## config.mk

```make
export PLATFORM = ihp-sg13g2
export DESIGN_NAME = parallel_to_serial_stream
export DESIGN_NICKNAME = d
export VERILOG_FILES = /design/src/rtl/parallel_to_serial_stream.sv
export SDC_FILE = /design/constraint.sdc
export NUM_CORES = 1
export LEC_CHECK = 0
export BUFFER_PORTS_ARGS = -buffer_cell sg13g2_buf_1
export CAP_MARGIN = 20
export CELL_PAD_IN_SITES_DETAIL_PLACEMENT = 0
export CELL_PAD_IN_SITES_GLOBAL_PLACEMENT = 2
export CORE_UTILIZATION = 39
export CTS_CLUSTER_DIAMETER = 60
export DETAILED_ROUTE_END_ITERATION = 8
export PLACE_DENSITY_LB_ADDON = 0.1
export REMOVE_ABC_BUFFERS = 1
export SYNTH_ARGS = -nofsm -noshare
export SYNTH_HDL_FRONTEND = slang
export SYNTH_SLANG_ARGS = --single-unit
```

## constraint.sdc

```tcl
create_clock -name clk -period 1.5 [get_ports clk]
set_clock_uncertainty 0.2 [all_clocks]
set_input_delay 0 -clock clk [delete_from_list [all_inputs] [get_ports clk]]
set_output_delay 0 -clock clk [all_outputs]
set_load 0.01 [all_outputs]
```

## src/rtl/parallel_to_serial_stream.sv

```systemverilog
// -----------------------------------------------------------------------------
// parallel_to_serial_stream
//   Backpressure-aware parallel-to-serial converter. Words arrive over a
//   valid/ready handshake into a one-word holding register. Each word is then
//   shifted out one bit per accepted serial transfer, LSB- or MSB-first as
//   selected per word. Because the holding register refills the shifter on
//   the same edge that the last bit leaves, consecutive words stream with no
//   idle cycle between them.
//
// Ports
//   clk               rising-edge clock
//   reset             asynchronous active-low reset (0 = reset asserted)
//   parallel_i        word to serialise
//   parallel_valid_i  parallel_i / msb_first_i are valid
//   msb_first_i       1 = send bit DATA_W-1 first, 0 = send bit 0 first
//   parallel_ready_o  holding register can accept a word
//   serial_o          current serial bit (0 while idle)
//   valid_o           serial_o carries a bit of a word
//   last_o            serial_o is the final bit of the current word
//   serial_ready_i    consumer takes serial_o this cycle
//   empty_o           no word held and none being shifted
// -----------------------------------------------------------------------------
module parallel_to_serial_stream #(
  parameter  int DATA_W = 8,
  localparam int CNT_W  = $clog2(DATA_W)
) (
  input  logic              clk,
  input  logic              reset,
  input  logic [DATA_W-1:0] parallel_i,
  input  logic              parallel_valid_i,
  input  logic              msb_first_i,
  output logic              parallel_ready_o,
  output logic              serial_o,
  output logic              valid_o,
  output logic              last_o,
  input  logic              serial_ready_i,
  output logic              empty_o
);

  localparam logic [CNT_W-1:0] LAST_CNT = CNT_W'(DATA_W - 1);

  // Holding register
  logic [DATA_W-1:0] hold_data;
  logic              hold_msb_first;
  logic              hold_valid;

  // Shifter
  logic [DATA_W-1:0] shift_reg;
  logic              shift_msb_first;
  logic [CNT_W-1:0]  cnt;
  logic              active;

  // Per-edge events
  logic accept;
  logic transfer;
  logic last_transfer;
  logic load;

  assign accept        = parallel_valid_i & ~hold_valid;
  assign transfer      = active & serial_ready_i;
  assign last_transfer = transfer & (cnt == LAST_CNT);
  // Refill either an idle shifter or one whose final bit leaves this edge,
  // so back-to-back words need no bubble.
  assign load          = hold_valid & (~active | last_transfer);

  // NOTE: every output is assigned a default first so no path through the
  // block leaves a signal unassigned, which would otherwise infer a latch.
  always_comb begin
    parallel_ready_o = ~hold_valid;
    valid_o          = active;
    empty_o          = ~active & ~hold_valid;
    serial_o         = 1'b0;
    last_o           = 1'b0;
    if (active) begin
      // The bit on the wire is always the edge of the shift register that
      // the word's own bit order shifts out of.
      serial_o = shift_msb_first ? shift_reg[DATA_W-1] : shift_reg[0];
      last_o   = (cnt == LAST_CNT);
    end
  end

  // NOTE: the data registers are reset along with the flags; reset must
  // discard any word in flight, and clearing the data keeps the idle state
  // fully deterministic at negligible cost for a single word of storage.
  // Holding register: accept and load are mutually exclusive because ready
  // is low whenever hold is full.
  always_ff @(posedge clk or negedge reset) begin
    if (!reset) begin
      hold_data      <= '0;
      hold_msb_first <= 1'b0;
      hold_valid     <= 1'b0;
    end else if (accept) begin
      // NOTE: sequential state uses non-blocking assignments so every
      // register samples pre-edge values, independent of statement order.
      hold_data      <= parallel_i;
      hold_msb_first <= msb_first_i;
      hold_valid     <= 1'b1;
    end else if (load) begin
      hold_valid     <= 1'b0;
    end
  end

  // Shifter: the bit order is latched with the word, so later words'
  // msb_first_i cannot disturb a word already being shifted.
  always_ff @(posedge clk or negedge reset) begin
    if (!reset) begin
      shift_reg       <= '0;
      shift_msb_first <= 1'b0;
      cnt             <= '0;
      active          <= 1'b0;
    end else if (load) begin
      shift_reg       <= hold_data;
      shift_msb_first <= hold_msb_first;
      cnt             <= '0;
      active          <= 1'b1;
    end else if (transfer) begin
      if (last_transfer) begin
        // Nothing waiting in hold: go idle; cnt parks at 0 rather than wrap.
        active <= 1'b0;
        cnt    <= '0;
      end else begin
        cnt <= cnt + CNT_W'(1);
      end
      if (shift_msb_first) shift_reg <= {shift_reg[DATA_W-2:0], 1'b0};
      else                 shift_reg <= {1'b0, shift_reg[DATA_W-1:1]};
    end
  end

endmodule
```

==> results.sh, run 1 <==
export IMPL_status="completed"
export IMPL_metal2_usage_pct=9.55
export IMPL_postCtsSetupBuffers=0
export IMPL_dr_total_vias=810
export IMPL_syn_avg_cell_area_sq_um=20.3
export IMPL_grt_remaining_overflow=0
export IMPL_maxSlewHeadroom_pct=90.7
export IMPL_wl_per_cell_microns=22.6
export IMPL_ys_warn_count=1
export IMPL_cts_buffer_depth=2
export IMPL_pre_cts_ws_ps=239
export IMPL_coreArea_sq_um=4830
export IMPL_yosysTopAreaCell="dfrbpq_1"
export IMPL_dpl_cell_count=117
export IMPL_cts_clk_slew_worst_paths_ps=50
export IMPL_rsz0062_at_grt="false"
export IMPL_max_vdd_ir_drop_mv=11.2
export IMPL_ys_flop_type="dfrbpq_1"
export IMPL_leakage_nw=165
export IMPL_fp_dieW_microns=106
export IMPL_report_final_setup_viol=0
export IMPL_nWellTaps=0
export IMPL_clkLatencyLatePin_ps=190
export IMPL_worstSetupEndpointType="flop"
export IMPL_synth_xor_area_share_pct=1.46
export IMPL_fin_cells=136
export IMPL_cts_tree="done"
export IMPL_worstHoldStart="hold_data[4]"
export IMPL_die_h_microns=106
export IMPL_htreeDepth=2
export IMPL_antenna_diode_count=0
export IMPL_grt_usage_pct=4.13
export IMPL_grt_pass1_vias=872
export IMPL_drc_errors=0
export IMPL_initial_core_util_pct=41.2
export IMPL_ant_nets=0
export IMPL_ios=18
export IMPL_finalWirelength_microns=3070
export IMPL_worst_pin_slew_ps=234
export IMPL_design_area_sq_um=2380
export IMPL_yosysSeqAreaShare_pct=56.6
export IMPL_grt_use_metal4_pct=0
export IMPL_drive_gt1_share_pct=5.15
export IMPL_path_max_fanout=7
export IMPL_synth_cells=98
export IMPL_synth_seq_cells=23
export IMPL_fmax_mhz=788
export IMPL_cts_made_buffers=5
export IMPL_synth_top_cell_area_share_pct=56.6
export IMPL_worstSetupStartpointType="flop"
export IMPL_tns_ps=0
export IMPL_finalMaxSlewViolations=0
export IMPL_fin_nets=150
export IMPL_gp_congestion=0.467
export IMPL_yosys_area_share_simple_pct=13.1
export IMPL_grtUsagemetal3_pct=7.22
export IMPL_drt_iter0_markers=32
export IMPL_cp_required_ps=1370
export IMPL_ys_types=22
export IMPL_synth_mux_area_share_pct=15.5
export IMPL_period_minus_slack_ps=1270
export IMPL_first_pass_iters=4
export IMPL_period_share_pct=84.6
export IMPL_row_count=18
export IMPL_syn_area_sq_um=1990
export IMPL_p_per_area_nw_per_um2=868
export IMPL_layout_common_cells="buf_1 (24), dfrbpq_1 (23), mux2_1 (17), nand2_1 (14), dlygate4sd3_1 (13)"
export IMPL_synth_comb_area_leader="multiplexers"
export IMPL_io_buffer_count=17
export IMPL_area_growth_pct=19.7
export IMPL_drv_fanout=0
export IMPL_yosys_top_cells_area="dfrbpq_1 (57%), mux2_1 (15%), nand2_1 (5.1%)"
export IMPL_busiest_layer="Metal2"
export IMPL_cp_arrival_ps=1140
export IMPL_grt_pass1_wl_microns=4980
export IMPL_cp_startpoint="cnt[0]"
export IMPL_antenna_found_initial=0
export IMPL_dieArea_sq_um=11300
export IMPL_cts_sinks=23
export IMPL_vias_per_cell=5.96
export IMPL_fin_ws_ps=231
export IMPL_clockRootBuffer="buf_4"
export IMPL_maxCapViolCount=0
export IMPL_placed_cell_area_sq_um=2090
export IMPL_grt_max_degree=9
export IMPL_min_path_type="reg -> reg"
export IMPL_post_dp_hpwl_microns=2350
export IMPL_finalHoldViolCount=0
export IMPL_worstReg2RegStart="cnt[0]"
export IMPL_final_common_cell="buf_1"
export IMPL_critPathKind="reg -> reg"
export IMPL_synth_compound_area_share_pct=8.55
export IMPL_hold_slack_ps=88.6
## through the flow
step / utilization, % / total power, W
detailed placement: 43.3 / 0.00180
global route: 49.3 / 0.00218
global placement: 43.3 / 0.00180
floorplan: - / 0.00167
finish: 49.3 / 0.00207
CTS: 49.3 / 0.00209
## layout make-up
class,instances,area [sq um]
fill,289,2450
sequential,23,1130
multi-input combinational,66,769
timing repair buffer,37,386
clock buffer,5,72.6
inverter,4,21.8
clock inverter,1,5.44
## critical path: stages, from the launching register on
cell      delay (ps)
dfrbpq_1         250
nand4_1          210
a21oi_2          200
buf_1            160
nand2_1           90
nand2_1           40
## cells in the mapped netlist, drive strengths merged (2+ instances only)
cell / number
a21oi: 3
a22oi: 9
and2: 3
buf: 5
dfrbpq: 23
inv: 4
mux2: 17
nand2: 14
nand2b: 2
nand3: 2
nand4: 2
nor2: 4
nor2b: 2
o21ai: 3
xor2: 2
## metal layers
layer	up-vias	wire, microns
Metal1	443	-
Metal2	358	1540
Metal3	9	1500
Metal4	0	36
Metal5	-	0
## report_power, final
group / switching (W) / internal (W)
Sequential: 0.000138 / 0.00121
Combinational: 0.000169 / 0.000299
Clock: 0.000127 / 0.000125
Total: 0.000434 / 0.00163
## timing repair
item | 4_1_cts | 5_1_grt
gates resized for setup | 0 | 0
endpoints found under the hold margin | 17 | 0
hold buffers | 13 | 0
## path summary, 6_finish.rpt
check / cells after the start / endpoint / slack (ps)
hold / removal: 2 / shift_reg[4] / 90
hold reg to reg: 2 / shift_reg[4] / 90
setup reg to reg: 5 / shift_reg[2] / 230
max in group asynchronous: 3 / shift_reg[2] / 570
min in group asynchronous: 2 / hold_data[3] / 230
setup / recovery: 5 / shift_reg[2] / 230
## logic make-up after synthesis
group | Yosys count
AND/OR/NAND/NOR | 31
flip-flops | 23
multiplexers | 17
AO/OA/AOI/OAI | 16
buffers and inverters | 9
XOR/XNOR | 2
(Power assumes the default switching activity.)
==> run 2: changes to the inputs <==
--- a/config.mk
+++ b/config.mk
@@ -5,11 +5,12 @@
 export SDC_FILE = /design/constraint.sdc
 export NUM_CORES = 1
 export LEC_CHECK = 0
+export ABC_AREA = 1
 export BUFFER_PORTS_ARGS = -buffer_cell sg13g2_buf_1
 export CAP_MARGIN = 20
 export CELL_PAD_IN_SITES_DETAIL_PLACEMENT = 0
 export CELL_PAD_IN_SITES_GLOBAL_PLACEMENT = 2
-export CORE_UTILIZATION = 39
+export CORE_UTILIZATION = 34
 export CTS_CLUSTER_DIAMETER = 60
 export DETAILED_ROUTE_END_ITERATION = 8
 export PLACE_DENSITY_LB_ADDON = 0.1
==> constraint.sdc (replaced) <==
create_clock -name clk -period 1.14 [get_ports clk]
set_clock_uncertainty 0.2 [all_clocks]
set_input_delay 0 -clock clk [delete_from_list [all_inputs] [get_ports clk]]
set_output_delay 0 -clock clk [all_outputs]
set_load 0.01 [all_outputs]
==> results.sh, run 2 <==
export IMPL_rsz0062_at_grt="true"
export IMPL_total_power_w=0.00274
export IMPL_wl_metal2_microns=1630
export IMPL_finalHoldViolCount=0
export IMPL_grt_usage_pct=4.13
export IMPL_period_share_pct=94.1
export IMPL_fmax_mhz=932
export IMPL_layout_common_cells="buf_1 (26), nand2_1 (22), dfrbpq_1 (21), nand3_1 (14), dlygate4sd3_1 (12)"
export IMPL_synth_xor_area_share_pct=0.728
export IMPL_dr_total_vias=859
export IMPL_drc_errors=0
export IMPL_gp_congestion=0.474
export IMPL_ant_nets=0
export IMPL_die_h_microns=112
export IMPL_intPower_w=0.00210
export IMPL_post_dp_hpwl_microns=2570
export IMPL_p_seq_share_pct=62.8
export IMPL_drv_fanout=0
export IMPL_htreeDepth=2
export IMPL_initial_core_util_pct=36.4
export IMPL_fin_util_pct=45.8
export IMPL_power_frac_comb_pct=25.2
export IMPL_synth_comb_area_leader="simple AND/OR/NAND/NOR gates"
export IMPL_status="completed"
export IMPL_clockRootBuffer="buf_4"
export IMPL_antenna_diode_count=0
export IMPL_antenna_found_initial=0
export IMPL_ys_warn_count=1
export IMPL_cts_made_buffers=5
export IMPL_ys_flop_type="dfrbpq_1"
export IMPL_switching_share_pct=23.3
export IMPL_p_per_area_nw_per_um2=1090
export IMPL_drive_gt1_share_pct=17.0
export IMPL_report_final_setup_viol=0
export IMPL_nWellTaps=0
export IMPL_power_frac_clock_pct=12.0
export IMPL_maxCapViolCount=0
export IMPL_grt_remaining_overflow=0
export IMPL_p_sw_w=0.000637
export IMPL_fp_dieW_microns=112
export IMPL_io_buffer_count=17
export IMPL_area_growth_pct=25.9
export IMPL_nFillCells=340
export IMPL_vias_per_cell=5.40
export IMPL_synth_compound_area_share_pct=5.55
export IMPL_worstSetupStartpointType="flop"
export IMPL_yosysSeqAreaShare_pct=56.5
export IMPL_coreArea_sq_um=5480
export IMPL_final_common_cell="buf_1"
export IMPL_ys_types=19
export IMPL_yosys_top_cells_area="dfrbpq_1 (57%), mux2_1 (10%), nand2_1 (9.5%)"
export IMPL_min_path_type="reg -> reg"
export IMPL_yosysTopAreaCell="dfrbpq_1"
export IMPL_cp_required_ps=1020
export IMPL_routed_wl_metal3_microns=1690
export IMPL_dieArea_sq_um=12500
export IMPL_cts_sinks=23
export IMPL_row_count=19
export IMPL_drt_iter0_markers=22
export IMPL_ys_top_cells_by_count="nand2_1 (26), dfrbpq_1 (23), nand3_1 (14)"
export IMPL_path_max_fanout=3
export IMPL_cts_tree="done"
export IMPL_syn_avg_cell_area_sq_um=17.8
export IMPL_finalWirelength_microns=3330
export IMPL_worst_pin_slew_ps=228
export IMPL_synth_mux_area_share_pct=10.0
export IMPL_first_pass_iters=4
export IMPL_cts_buffer_depth=2
export IMPL_synth_most_common_cell="nand2_1"
export IMPL_pre_cts_ws_ps=-6.01
export IMPL_grt_pass1_wl_microns=5570
export IMPL_grt_max_degree=9
export IMPL_seq_area_sq_um=1130
export IMPL_worstSetupEndpointType="flop"
export IMPL_tns_ps=0
export IMPL_finalMaxSlewViolations=0
export IMPL_ios=18
export IMPL_fin_ws_ps=67.3
export IMPL_yosys_area_share_simple_pct=22.1
export IMPL_synth_seq_cells=23
export IMPL_critPathKind="reg -> reg"
export IMPL_wl_per_cell_microns=20.9
export IMPL_maxSlewHeadroom_pct=90.9
export IMPL_synth_cells=112
export IMPL_synth_top_cell_area_share_pct=56.5
export IMPL_syn_area_sq_um=1990
export IMPL_wl_metal4_microns=11
export IMPL_clkLatencyLatePin_ps=190
export IMPL_fin_nets=173
export IMPL_max_vdd_ir_drop_mv=8.20
export IMPL_cp_arrival_ps=950
export IMPL_cts_clk_slew_worst_paths_ps=50
export IMPL_multiInputGateArea_sq_um=780
export IMPL_grt_pass1_vias=954
export IMPL_leakage_nw=196
export IMPL_period_minus_slack_ps=1070
run 2: logic make-up after synthesis:
family                 Yosys count
buffers and inverters           13
XOR/XNOR                         1
AND/OR/NAND/NOR                 52
flip-flops                      23
multiplexers                    11
AO/OA/AOI/OAI                   12
run 2: final cells by class:
| cell class | count | share of cell area [%] |
|---|---|---|
| Sequential cell | 23 | 45.0 |
| Clock inverter | 1 | 0.217 |
| Clock buffer | 5 | 2.89 |
| Timing Repair Buffer | 44 | 18.3 |
| Inverter | 10 | 2.53 |
| Multi-Input combinational cell | 76 | 31.1 |
run 2: worst max-delay path, stage by stage, from the launching register on:
cell,delay (ps)
dfrbpq_2,200
nand3_1,120
nand2_2,60
nand3_1,110
buf_2,120
buf_1,70
nand2_1,30
a21oi_1,50
run 2: what timing repair did:
action / in CTS / in global routing
pin swaps: 0 / 2
setup buffers: 1 / 3
hold buffers: 12 / 0
setup endpoints to repair: 3 / 5
hold endpoints to repair: 15 / 0
resized for setup: 1 / 7
run 2: layer usage:
| layer | GRT usage, % | up-vias | part of all wire (%) |
|---|---|---|---|
| Metal4 | 0 | 0 | 0.33 |
| Metal3 | 7.68 | 2 | 51 |
| Metal5 | 0 | - | 0 |
| Metal1 | - | 488 | - |
| Metal2 | 8.94 | 369 | 49 |
run 2: metrics by stage:
stage	hold slack, ps	area [sq um]	std cells
2_1_floorplan	-103	1960	109
3_3_place_gp	-24.1	2170	137
3_5_place_dp	-21.7	2170	137
4_1_cts	101	2450	156
5_1_grt	134	2510	159
6_report	96.8	2510	159
run 2: path summary, 6_finish.rpt:
kind | from | endpoint | slack (ps) | cells past startpoint
min in group asynchronous | reset | hold_data[2] | 230 | 2
hold reg to reg | shift_reg[7] | shift_reg[7] | 100 | 2
setup / recovery | cnt[2] | cnt[0] | 70 | 7
hold / removal | shift_reg[7] | shift_reg[7] | 100 | 2
max in group asynchronous | reset | shift_reg[5] | 220 | 3
setup reg to reg | cnt[2] | cnt[0] | 70 | 7
run 2: power by group through the flow:
| stage | combinational [W] | clock (W) | sequential, W |
|---|---|---|---|
| after floorplan | 0.000441 | 0 | 0.00170 |
| after global placement | 0.000627 | 0 | 0.00173 |
| after detailed placement | 0.000631 | 0 | 0.00173 |
| after CTS | 0.000662 | 0.000341 | 0.00172 |
| after global routing | 0.000779 | 0.000373 | 0.00176 |
| final | 0.000690 | 0.000330 | 0.00172 |
==> run 3: changes to the inputs <==
--- a/config.mk
+++ b/config.mk
@@ -6,13 +6,13 @@
 export NUM_CORES = 1
 export LEC_CHECK = 0
 export ABC_AREA = 1
-export BUFFER_PORTS_ARGS = -buffer_cell sg13g2_buf_1
 export CAP_MARGIN = 20
 export CELL_PAD_IN_SITES_DETAIL_PLACEMENT = 0
 export CELL_PAD_IN_SITES_GLOBAL_PLACEMENT = 2
-export CORE_UTILIZATION = 34
+export CORE_UTILIZATION = 37
 export CTS_CLUSTER_DIAMETER = 60
 export DETAILED_ROUTE_END_ITERATION = 8
+export DONT_BUFFER_PORTS = 1
 export PLACE_DENSITY_LB_ADDON = 0.1
 export REMOVE_ABC_BUFFERS = 1
 export SYNTH_ARGS = -nofsm -noshare
==> results.sh, run 3 (synthesis gave the netlist of run 2 again) <==
export IMPL_grt_max_degree=24
export IMPL_pre_cts_ws_ps=8.28
export IMPL_period_minus_slack_ps=1080
export IMPL_report_final_setup_viol=0
export IMPL_vias_per_cell=5.69
export IMPL_grt_remaining_overflow=0
export IMPL_worst_hold_path_endpoint="hold_msb_first"
export IMPL_nFillCells=318
export IMPL_fin_cells=147
export IMPL_first_pass_iters=3
export IMPL_p_per_area_nw_per_um2=1130
export IMPL_post_dp_hpwl_microns=2350
export IMPL_maxCapViolCount=0
export IMPL_drv_fanout=0
export IMPL_clkLatencyLatePin_ps=190
export IMPL_cp_startpoint="cnt[2]"
export IMPL_drc_errors=0
export IMPL_ant_nets=0
export IMPL_seq_area_sq_um=1130
export IMPL_dr_total_vias=837
export IMPL_grt_pass1_vias=868
export IMPL_fmax_mhz=926
export IMPL_io_buffer_count=0
export IMPL_crit_path_frequent_cell="nand3_1"
export IMPL_rrSetupSlack_ps=60
export IMPL_fin_nets=161
export IMPL_cp_slowest_stage_delay_ps=190
export IMPL_r2r_worst_path_cells=6
export IMPL_critPathKind="reg -> reg"
export IMPL_path_cells="nand3_1, nand2_2, nand3_1, buf_2, nand3_1, nand3_1"
export IMPL_layout_common_cells="nand2_1 (22), dfrbpq_1 (21), buf_1 (17), nand3_1 (14), dlygate4sd3_1 (12)"
export IMPL_finalWirelength_microns=3490
export IMPL_reg2reg_to="shift_reg[2]"
export IMPL_htreeDepth=2
export IMPL_maxSlewHeadroom_pct=90.7
export IMPL_area_growth_pct=20.6
export IMPL_cts_clk_slew_worst_paths_ps=50
export IMPL_max_vdd_ir_drop_mv=13.9
export IMPL_total_power_w=0.00271
export IMPL_drive_gt1_share_pct=16.3
export IMPL_finalMaxSlewViolations=0
export IMPL_path_max_fanout=6
export IMPL_clockRootBuffer="buf_4"
export IMPL_cts_buffer_depth=2
export IMPL_multiInputGateArea_sq_um=780
export IMPL_antenna_diode_count=0
export IMPL_cts_made_buffers=5
export IMPL_dpl_cell_count=119
export IMPL_wl_per_cell_microns=23.7
export IMPL_gp_congestion=0.477
export IMPL_row_count=19
export IMPL_fin_ws_ps=59.7
export IMPL_leakage_nw=190
export IMPL_period_share_pct=94.8
export IMPL_worst_pin_slew_ps=233
export IMPL_status="completed"
export IMPL_critical_path_buf_inv_count=1
export IMPL_antenna_found_initial=0
export IMPL_ios=18
export IMPL_final_common_cell="nand2_1"
export IMPL_die_h_microns=108
export IMPL_path_delay_family="simple AND/OR/NAND/NOR gates"
export IMPL_cp_arrival_ps=950
export IMPL_grt_usage_pct=4.24
export IMPL_min_path_type="in -> reg"
export IMPL_cp_required_ps=1010
export IMPL_nWellTaps=0
export IMPL_worstHoldStart="msb_first_i"
export IMPL_cp_slowest_cell="dfrbpq_1"
export IMPL_hold_path_depth=3
export IMPL_initial_core_util_pct=38.1
export IMPL_tns_ps=0
export IMPL_worstSetupStartpointType="flop"
export IMPL_grt_pass1_wl_microns=5410
export IMPL_finalHoldViolCount=0
export IMPL_dieArea_sq_um=11800
export IMPL_worstReg2RegStart="cnt[2]"
export IMPL_cts_sinks=23
export IMPL_fp_dieW_microns=108
export IMPL_worstSetupEndpointType="flop"
export IMPL_rsz0062_at_grt="true"
export IMPL_cts_tree="done"
export IMPL_coreArea_sq_um=5240
export IMPL_drt_iter0_markers=39
export IMPL_fin_util_pct=45.9
## run 3: changes by cell type in the layout (fill, tap and decap cells not counted)
cell,change
buf_1,-9
buf_2,-2
buf_8,-1
## run 3: cell type report
class	instances	share of cell area [%]
clock buffers	5	3.02
clock inverters	1	0.226
inverters	10	2.64
multi-input cells	76	32.5
flip-flops and latches	23	47.0
repair buffers	32	14.6
## run 3: power by group
part / internal, W / switching, W
Sequential: 0.00157 / 0.000154
Combinational: 0.000330 / 0.000318
Clock: 0.000164 / 0.000176
## run 3: timing repair
| item | 4_1_cts | 5_1_grt |
|---|---|---|
| setup buffers | 0 | 6 |
| pin swaps | 0 | 2 |
| endpoints found under the setup margin | 1 | 10 |
| gates resized for setup | 1 | 6 |
| endpoints found under the hold margin | 38 | 0 |
| hold buffers | 12 | 0 |
## run 3: through the flow
stage          hold slack (ps)  area [sq um]
2_1_floorplan             -103          1960
3_3_place_gp             -94.2          2040
3_5_place_dp             -91.6          2040
4_1_cts                   87.7          2310
5_1_grt                   93.3          2400
6_report                  89.7          2400
## run 3: worst min-delay path: stages
cell,delay [ps]
dlygate4sd3_1,350
nor2_1,40
a21oi_1,40
## run 3: worst max path at each step
stage          cells past startpoint  slack, ps           end
2_1_floorplan                      7         30  shift_reg[7]
3_3_place_gp                       6         20  shift_reg[1]
3_5_place_dp                       6          8  shift_reg[2]
4_1_cts                            6         10  shift_reg[2]
5_1_grt                            6        -30  shift_reg[2]
6_report                           6         60  shift_reg[2]
## run 3: metal layers
| metal | vias to the layer above | track usage, % | wire (microns) |
|---|---|---|---|
| Metal1 | 464 | - | - |
| Metal2 | 369 | 10.5 | 1810 |
| Metal3 | 4 | 6.92 | 1630 |
| Metal4 | 0 | 0 | 46 |
| Metal5 | - | 0 | 0 |
